===== src/rtl/ex_stage.sv =====
// Purpose : execute stage - ALU, Z/N flags, branch/jump resolution, EX/MEM register.
// Latency : 1 cycle from ID/EX inputs to EX/MEM outputs; redirect is combinational.
// Backpr. : stall holds EX/MEM and flags and masks redirect; flush loads a bubble.
//
// Ports:
//   clk, rst                 clock, synchronous active-high reset
//   valid_in, stall, flush   pipeline control
//   rs, rt, addr, rd, alu_op operands, immediate/PC value, destination, ALU op
//   reg_write .. jump_mem    decoded control bits
//   redirect, redirect_target  fetch redirect (target = rs)
//   flag_z, flag_n           registered condition flags
//   valid_out .. jump_mem_out  EX/MEM register contents
module ex_stage #(
  parameter int DATA_W = 32,
  parameter int RD_W   = 6,
  parameter int OP_W   = 4
) (
  input  logic              clk,
  input  logic              rst,
  input  logic              valid_in,
  input  logic              stall,
  input  logic              flush,
  input  logic [DATA_W-1:0] rs,
  input  logic [DATA_W-1:0] rt,
  input  logic [DATA_W-1:0] addr,
  input  logic [RD_W-1:0]   rd,
  input  logic [OP_W-1:0]   alu_op,
  input  logic              reg_write,
  input  logic              branch_z,
  input  logic              branch_neg,
  input  logic              memtoreg,
  input  logic              pctoreg,
  input  logic              mem_r,
  input  logic              mem_w,
  input  logic              jump,
  input  logic              jump_mem,
  output logic              redirect,
  output logic [DATA_W-1:0] redirect_target,
  output logic              flag_z,
  output logic              flag_n,
  output logic              valid_out,
  output logic [DATA_W-1:0] result_out,
  output logic [DATA_W-1:0] store_data_out,
  output logic [DATA_W-1:0] mem_addr_out,
  output logic [RD_W-1:0]   rd_out,
  output logic              reg_write_out,
  output logic              memtoreg_out,
  output logic              mem_r_out,
  output logic              mem_w_out,
  output logic              jump_mem_out
);

  logic [DATA_W-1:0] w_alu;
  logic [DATA_W-1:0] w_result;
  logic              w_flag_upd;

  logic              r_flag_z, r_flag_n;
  logic              r_valid;
  logic [DATA_W-1:0] r_result, r_store_data, r_mem_addr;
  logic [RD_W-1:0]   r_rd;
  logic              r_reg_write, r_memtoreg, r_mem_r, r_mem_w, r_jump_mem;

  always_comb begin
    w_alu = '0;
    case (alu_op)
      OP_W'(0): w_alu = rs + rt;
      OP_W'(1): w_alu = rs - rt;
      OP_W'(2): w_alu = '0 - rs;
      OP_W'(3): w_alu = rs + addr;
      OP_W'(4): w_alu = rs;
      OP_W'(5): w_alu = rt;
      OP_W'(6): w_alu = rs & rt;
      OP_W'(7): w_alu = rs | rt;
      default:  w_alu = '0;
    endcase
  end

  assign w_result = pctoreg ? addr : w_alu;

  // Only ALU instructions that write a register touch the flags; loads,
  // svpc, stores, branches and bubbles leave them alone.
  assign w_flag_upd = valid_in & reg_write & ~memtoreg & ~pctoreg;

  // Branches look at the registered flags, i.e. the last completed ALU op.
  // Masking with stall makes a held branch redirect only once, when it moves.
  assign redirect = valid_in & ~flush & ~stall & ~rst &
                    ((branch_z & r_flag_z) | (branch_neg & r_flag_n) | jump);
  assign redirect_target = rs;

  always_ff @(posedge clk) begin
    if (rst) begin
      r_flag_z     <= 1'b0;
      r_flag_n     <= 1'b0;
      r_valid      <= 1'b0;
      r_result     <= '0;
      r_store_data <= '0;
      r_mem_addr   <= '0;
      r_rd         <= '0;
      r_reg_write  <= 1'b0;
      r_memtoreg   <= 1'b0;
      r_mem_r      <= 1'b0;
      r_mem_w      <= 1'b0;
      r_jump_mem   <= 1'b0;
    end else if (flush) begin
      // Bubble: flags hold, everything in EX/MEM cleared.
      r_valid      <= 1'b0;
      r_result     <= '0;
      r_store_data <= '0;
      r_mem_addr   <= '0;
      r_rd         <= '0;
      r_reg_write  <= 1'b0;
      r_memtoreg   <= 1'b0;
      r_mem_r      <= 1'b0;
      r_mem_w      <= 1'b0;
      r_jump_mem   <= 1'b0;
    end else if (!stall) begin
      r_valid      <= valid_in;
      r_result     <= w_result;
      r_store_data <= rt;
      r_mem_addr   <= rs;
      r_rd         <= rd;
      r_reg_write  <= valid_in & reg_write;
      r_memtoreg   <= valid_in & memtoreg;
      r_mem_r      <= valid_in & mem_r;
      r_mem_w      <= valid_in & mem_w;
      r_jump_mem   <= valid_in & jump_mem;
      if (w_flag_upd) begin
        r_flag_z <= (w_alu == '0);
        r_flag_n <= w_alu[DATA_W-1];
      end
    end
  end

  assign flag_z         = r_flag_z;
  assign flag_n         = r_flag_n;
  assign valid_out      = r_valid;
  assign result_out     = r_result;
  assign store_data_out = r_store_data;
  assign mem_addr_out   = r_mem_addr;
  assign rd_out         = r_rd;
  assign reg_write_out  = r_reg_write;
  assign memtoreg_out   = r_memtoreg;
  assign mem_r_out      = r_mem_r;
  assign mem_w_out      = r_mem_w;
  assign jump_mem_out   = r_jump_mem;

endmodule


===== config.mk =====
export PLATFORM = asap7
export DESIGN_NAME = ex_stage
export DESIGN_NICKNAME = d
export VERILOG_FILES = /design/src/rtl/ex_stage.sv
export SDC_FILE = /design/constraint.sdc
export NUM_CORES = 1
export LEC_CHECK = 0
export BUFFER_PORTS_ARGS = -buffer_cell BUFx2_ASAP7_75t_R
export CAP_MARGIN = 40
export CORE_UTILIZATION = 25
export CORNER = BC
export DETAILED_ROUTE_END_ITERATION = 16
export HOLD_SLACK_MARGIN = 12.0
export SLEW_MARGIN = 25
export SYNTH_ARGS = -nofsm -noshare
export SYNTH_HDL_FRONTEND = slang
export SYNTH_SLANG_ARGS = --single-unit

===== constraint.sdc =====
# times in ps, capacitances in fF
create_clock -name clk -period 623 [get_ports clk]
set_clock_uncertainty 15 [all_clocks]
set_input_delay 31.15 -clock clk [delete_from_list [all_inputs] [get_ports clk]]
set_output_delay 31.15 -clock clk [all_outputs]
set_load 2 [all_outputs]

==> flow_metrics.env <==
export IMPL_outcome="complete, no violations"
export IMPL_synth_seq_cells=110
export IMPL_cp_max_fo=22
export IMPL_worstReg2RegEnd="mem_w_out"
export IMPL_tritoncts="built"
export IMPL_area_delta_synth_final_pct=13.31
export IMPL_seqPwrFrac_pct=31.3
export IMPL_final_cell_mix="BUFx2 (334), INVx1 (164), AO21x1 (129), OA211x2 (121), OR2x2 (111)"
export IMPL_slew_violations=0
export IMPL_numPortBuffers=262
export IMPL_cp_data_required_time_ps=646
export IMPL_holdPathStages=3
export IMPL_cts_hold_buffers=72
export IMPL_crit_family="simple AND/OR/NAND/NOR gates"
export IMPL_tightest_slew_ps=203.2
export IMPL_synth_yosys_seq_area_share_pct=17.71
export IMPL_hold_violations=0
export IMPL_drc=0
export IMPL_m2_length_mm=2.373
export IMPL_grt_pass1_vias=14630
export IMPL_place_congestion=0.6105
export IMPL_grt_usage_pct=8.315
export IMPL_vdd_ir_drop_max_uv=1363
export IMPL_cts_resized=0
export IMPL_synthArstFlopShare_pct=0
export IMPL_die_width_um=28.92
export IMPL_max_stage_delay_ps=78
export IMPL_die_height_um=28.92
export IMPL_fp_dieArea_um2=836.1
export IMPL_period_share_pct=77.40
export IMPL_io_pins=263
export IMPL_clock_latency_ps=48
export IMPL_fin_crit_ps=482.2
export IMPL_nets=1928
export IMPL_holdPathEnd="store_data_out[17]"
export IMPL_endpoint_kind="flip-flop"
export IMPL_grt_max_degree=58
export IMPL_start_util_pct=25.25
export IMPL_netlist_instances=1622
export IMPL_n_fill_cell=3388
export IMPL_routed_wl_m4_um=641
export IMPL_wl_m3_mm=2.696
export IMPL_htree_levels=3
export IMPL_grt_pass1_wl_mm=8.612
export IMPL_rsz0062_at_grt="no"
export IMPL_synth_area_um2=181.1
export IMPL_root_buffer="BUFx8"
export IMPL_wl_mm=5.993
export IMPL_fin_setup_tns_ps=0
export IMPL_crit_chain="BUFx2 -> BUFx2 -> OR4x1 -> BUFx3 -> OR4x1 -> OAI21x1 -> AO211x2 -> AND5x1 -> AND5x1 -> AND5x1 -> OA31x2 -> OA31x2 -> OA31x2 -> AND4x1 -> AND4x1 -> AO32x1"
export IMPL_syn_nets=1743
export IMPL_multi_input_area_um2=128.7
export IMPL_intPower_mw=0.5588
export IMPL_mostFrequentLayoutCell="BUFx2"
export IMPL_maxCapViolations=0
export IMPL_antennaDiodeCount=0
export IMPL_crit_type="in -> reg"
export IMPL_r2r_setup_slack_ps=512
export IMPL_synthFlopType="DFFHQNx1"
export IMPL_hold_class="in -> reg"
export IMPL_power_density_nw_per_um2=4358
export IMPL_first_pass_iters=4
export IMPL_worstReg2RegStart="mem_w_out"
export IMPL_crit_path_start_kind="input port"
export IMPL_synth_top_cell_area_share_pct=17.71
export IMPL_seq_area_um2=32.08
export IMPL_dp_hpwl_mm=4.792
export IMPL_min_from="rt[17]"
export IMPL_drt_iter0_markers=400
export IMPL_hold_ws_ps=14.95
export IMPL_synthTopCellsByArea="DFFHQNx1 (18%), OA211x2 (7.8%), BUFx2 (6.8%), AO21x1 (6.2%), OA21x2 (5.5%)"
export IMPL_drive_gt1_share_pct=48.90
export IMPL_pwr_share_comb_pct=44.1
export IMPL_cts_sinks=110
export IMPL_max_freq_ghz=2.074
export IMPL_yosys_area_top_type="DFFHQNx1"
export IMPL_cp_num_buf_inv=3
export IMPL_critPathSlowestCell="OR4x1"
export IMPL_cts_buffers_inserted=9
export IMPL_setup_viol=0
export IMPL_power_switching_mw=0.3355
export IMPL_slew_headroom_pct=36.50
export IMPL_routedWlPerCell_um=2.909
export IMPL_rr_worst_depth=4
export IMPL_cts_setup_buffers=0
export IMPL_vias_per_cell=8.037
export IMPL_p_sw_share_pct=37.51
export IMPL_grt_overflow_total=0
export IMPL_avgSynthCellArea_um2=0.1117
export IMPL_rows=99
export IMPL_leakage_nw=130.5
export IMPL_crit_arrival_ps=505
export IMPL_path_clk_slew_ps=21
export IMPL_vias=16560
export IMPL_p_clk_share_pct=24.5
export IMPL_drt_antenna_violating_nets=0
export IMPL_clockBufferDepth=2
export IMPL_ys_types=41
export IMPL_design_core_area_um2=717.4
export IMPL_yosys_warnings=1
-- state kept, by name, indices dropped and copies added (netlist names) --
register        count
mem_addr_out       32
mem_r_out           1
result_out         32
store_data_out     32
reg_write_out       1
rd_out              6
valid_out           1
jump_mem_out        1
memtoreg_out        1
mem_w_out           1
flag_z              1
flag_n              1
-- power groups by stage --
stage               registers (mW)  logic (mW)  clock network [mW]
finish                       0.280       0.395               0.219
detailed placement           0.290       0.383                   0
floorplan                    0.290       0.316                   0
global route                 0.280       0.410               0.232
global placement             0.290       0.380                   0
CTS                          0.280       0.393               0.224
-- Yosys cell counts, drive strengths merged (46+ instances only) --
cell type,instances
AO21,129
OA211,121
OA21,97
NAND2,54
INV,165
OR2,111
AND3,46
DFFHQN,110
OAI21,49
BUF,179
OR3,61
AND2,79
NOR2,54
-- worst register-to-register path: cells and delay by family (launching register included) --
| kind | cells | stage delay [ps] |
|---|---|---|
| flip-flops | 1 | 37 |
| buffers and inverters | 2 | 23 |
| AO/OA/AOI/OAI | 1 | 18 |
| AND/OR/NAND/NOR | 1 | 13 |
-- final cells by class --
class                   instances  share of cell area (%)
repair buffers                353                   12.90
flip-flops and latches        110                   15.63
inverters                     165                   3.524
multi-input cells            1168                   62.69
clock inverters                 6                  0.7531
well taps                     248                   3.524
clock buffers                  10                  0.9804
-- per-layer routing --
layer	part of all wire (%)	up-vias	track usage (%)
M7	0	-	0
M6	0	0	0
M5	4.7	0	2.616
M4	11	220	2.367
M3	45	1208	15.64
M2	40	8962	20.06
M1	-	6166	-
-- worst max-delay path by stage --
| stage | from | to | slack (ps) | cells past startpoint |
|---|---|---|---|---|
| finish | rt[8] | flag_z | 141 | 16 |
| global route | rt[8] | flag_z | 133 | 16 |
| CTS | rt[8] | flag_z | 151 | 16 |
| detailed placement | rt[7] | flag_z | 102 | 15 |
| global placement | rt[7] | flag_z | 105 | 15 |
| floorplan | rt[4] | flag_z | 164 | 17 |
-- logic make-up after synthesis --
group | count (synthesis) | synth area share [%]
adder cells (fa/ha/maj) | 16 | 1.199
buffers and inverters | 344 | 11.29
flip-flops | 110 | 17.71
AND/OR/NAND/NOR | 547 | 28.91
XOR/XNOR | 45 | 3.985
AO/OA/AOI/OAI | 560 | 36.91
-- through the flow --
step	cells	util [%]	worst slack, ps	power (mW)	area [µm²]
floorplan	1622	-	164.2	0.6064	181.1
global placement	1970	27.29	105.5	0.6703	195.8
detailed placement	1972	27.38	102.5	0.6732	196.4
CTS	2060	28.61	151.2	0.8978	205.2
global route	2060	28.61	133.3	0.9231	205.2
finish	2060	28.61	140.8	0.8944	205.2
(Power assumes the default switching activity.)
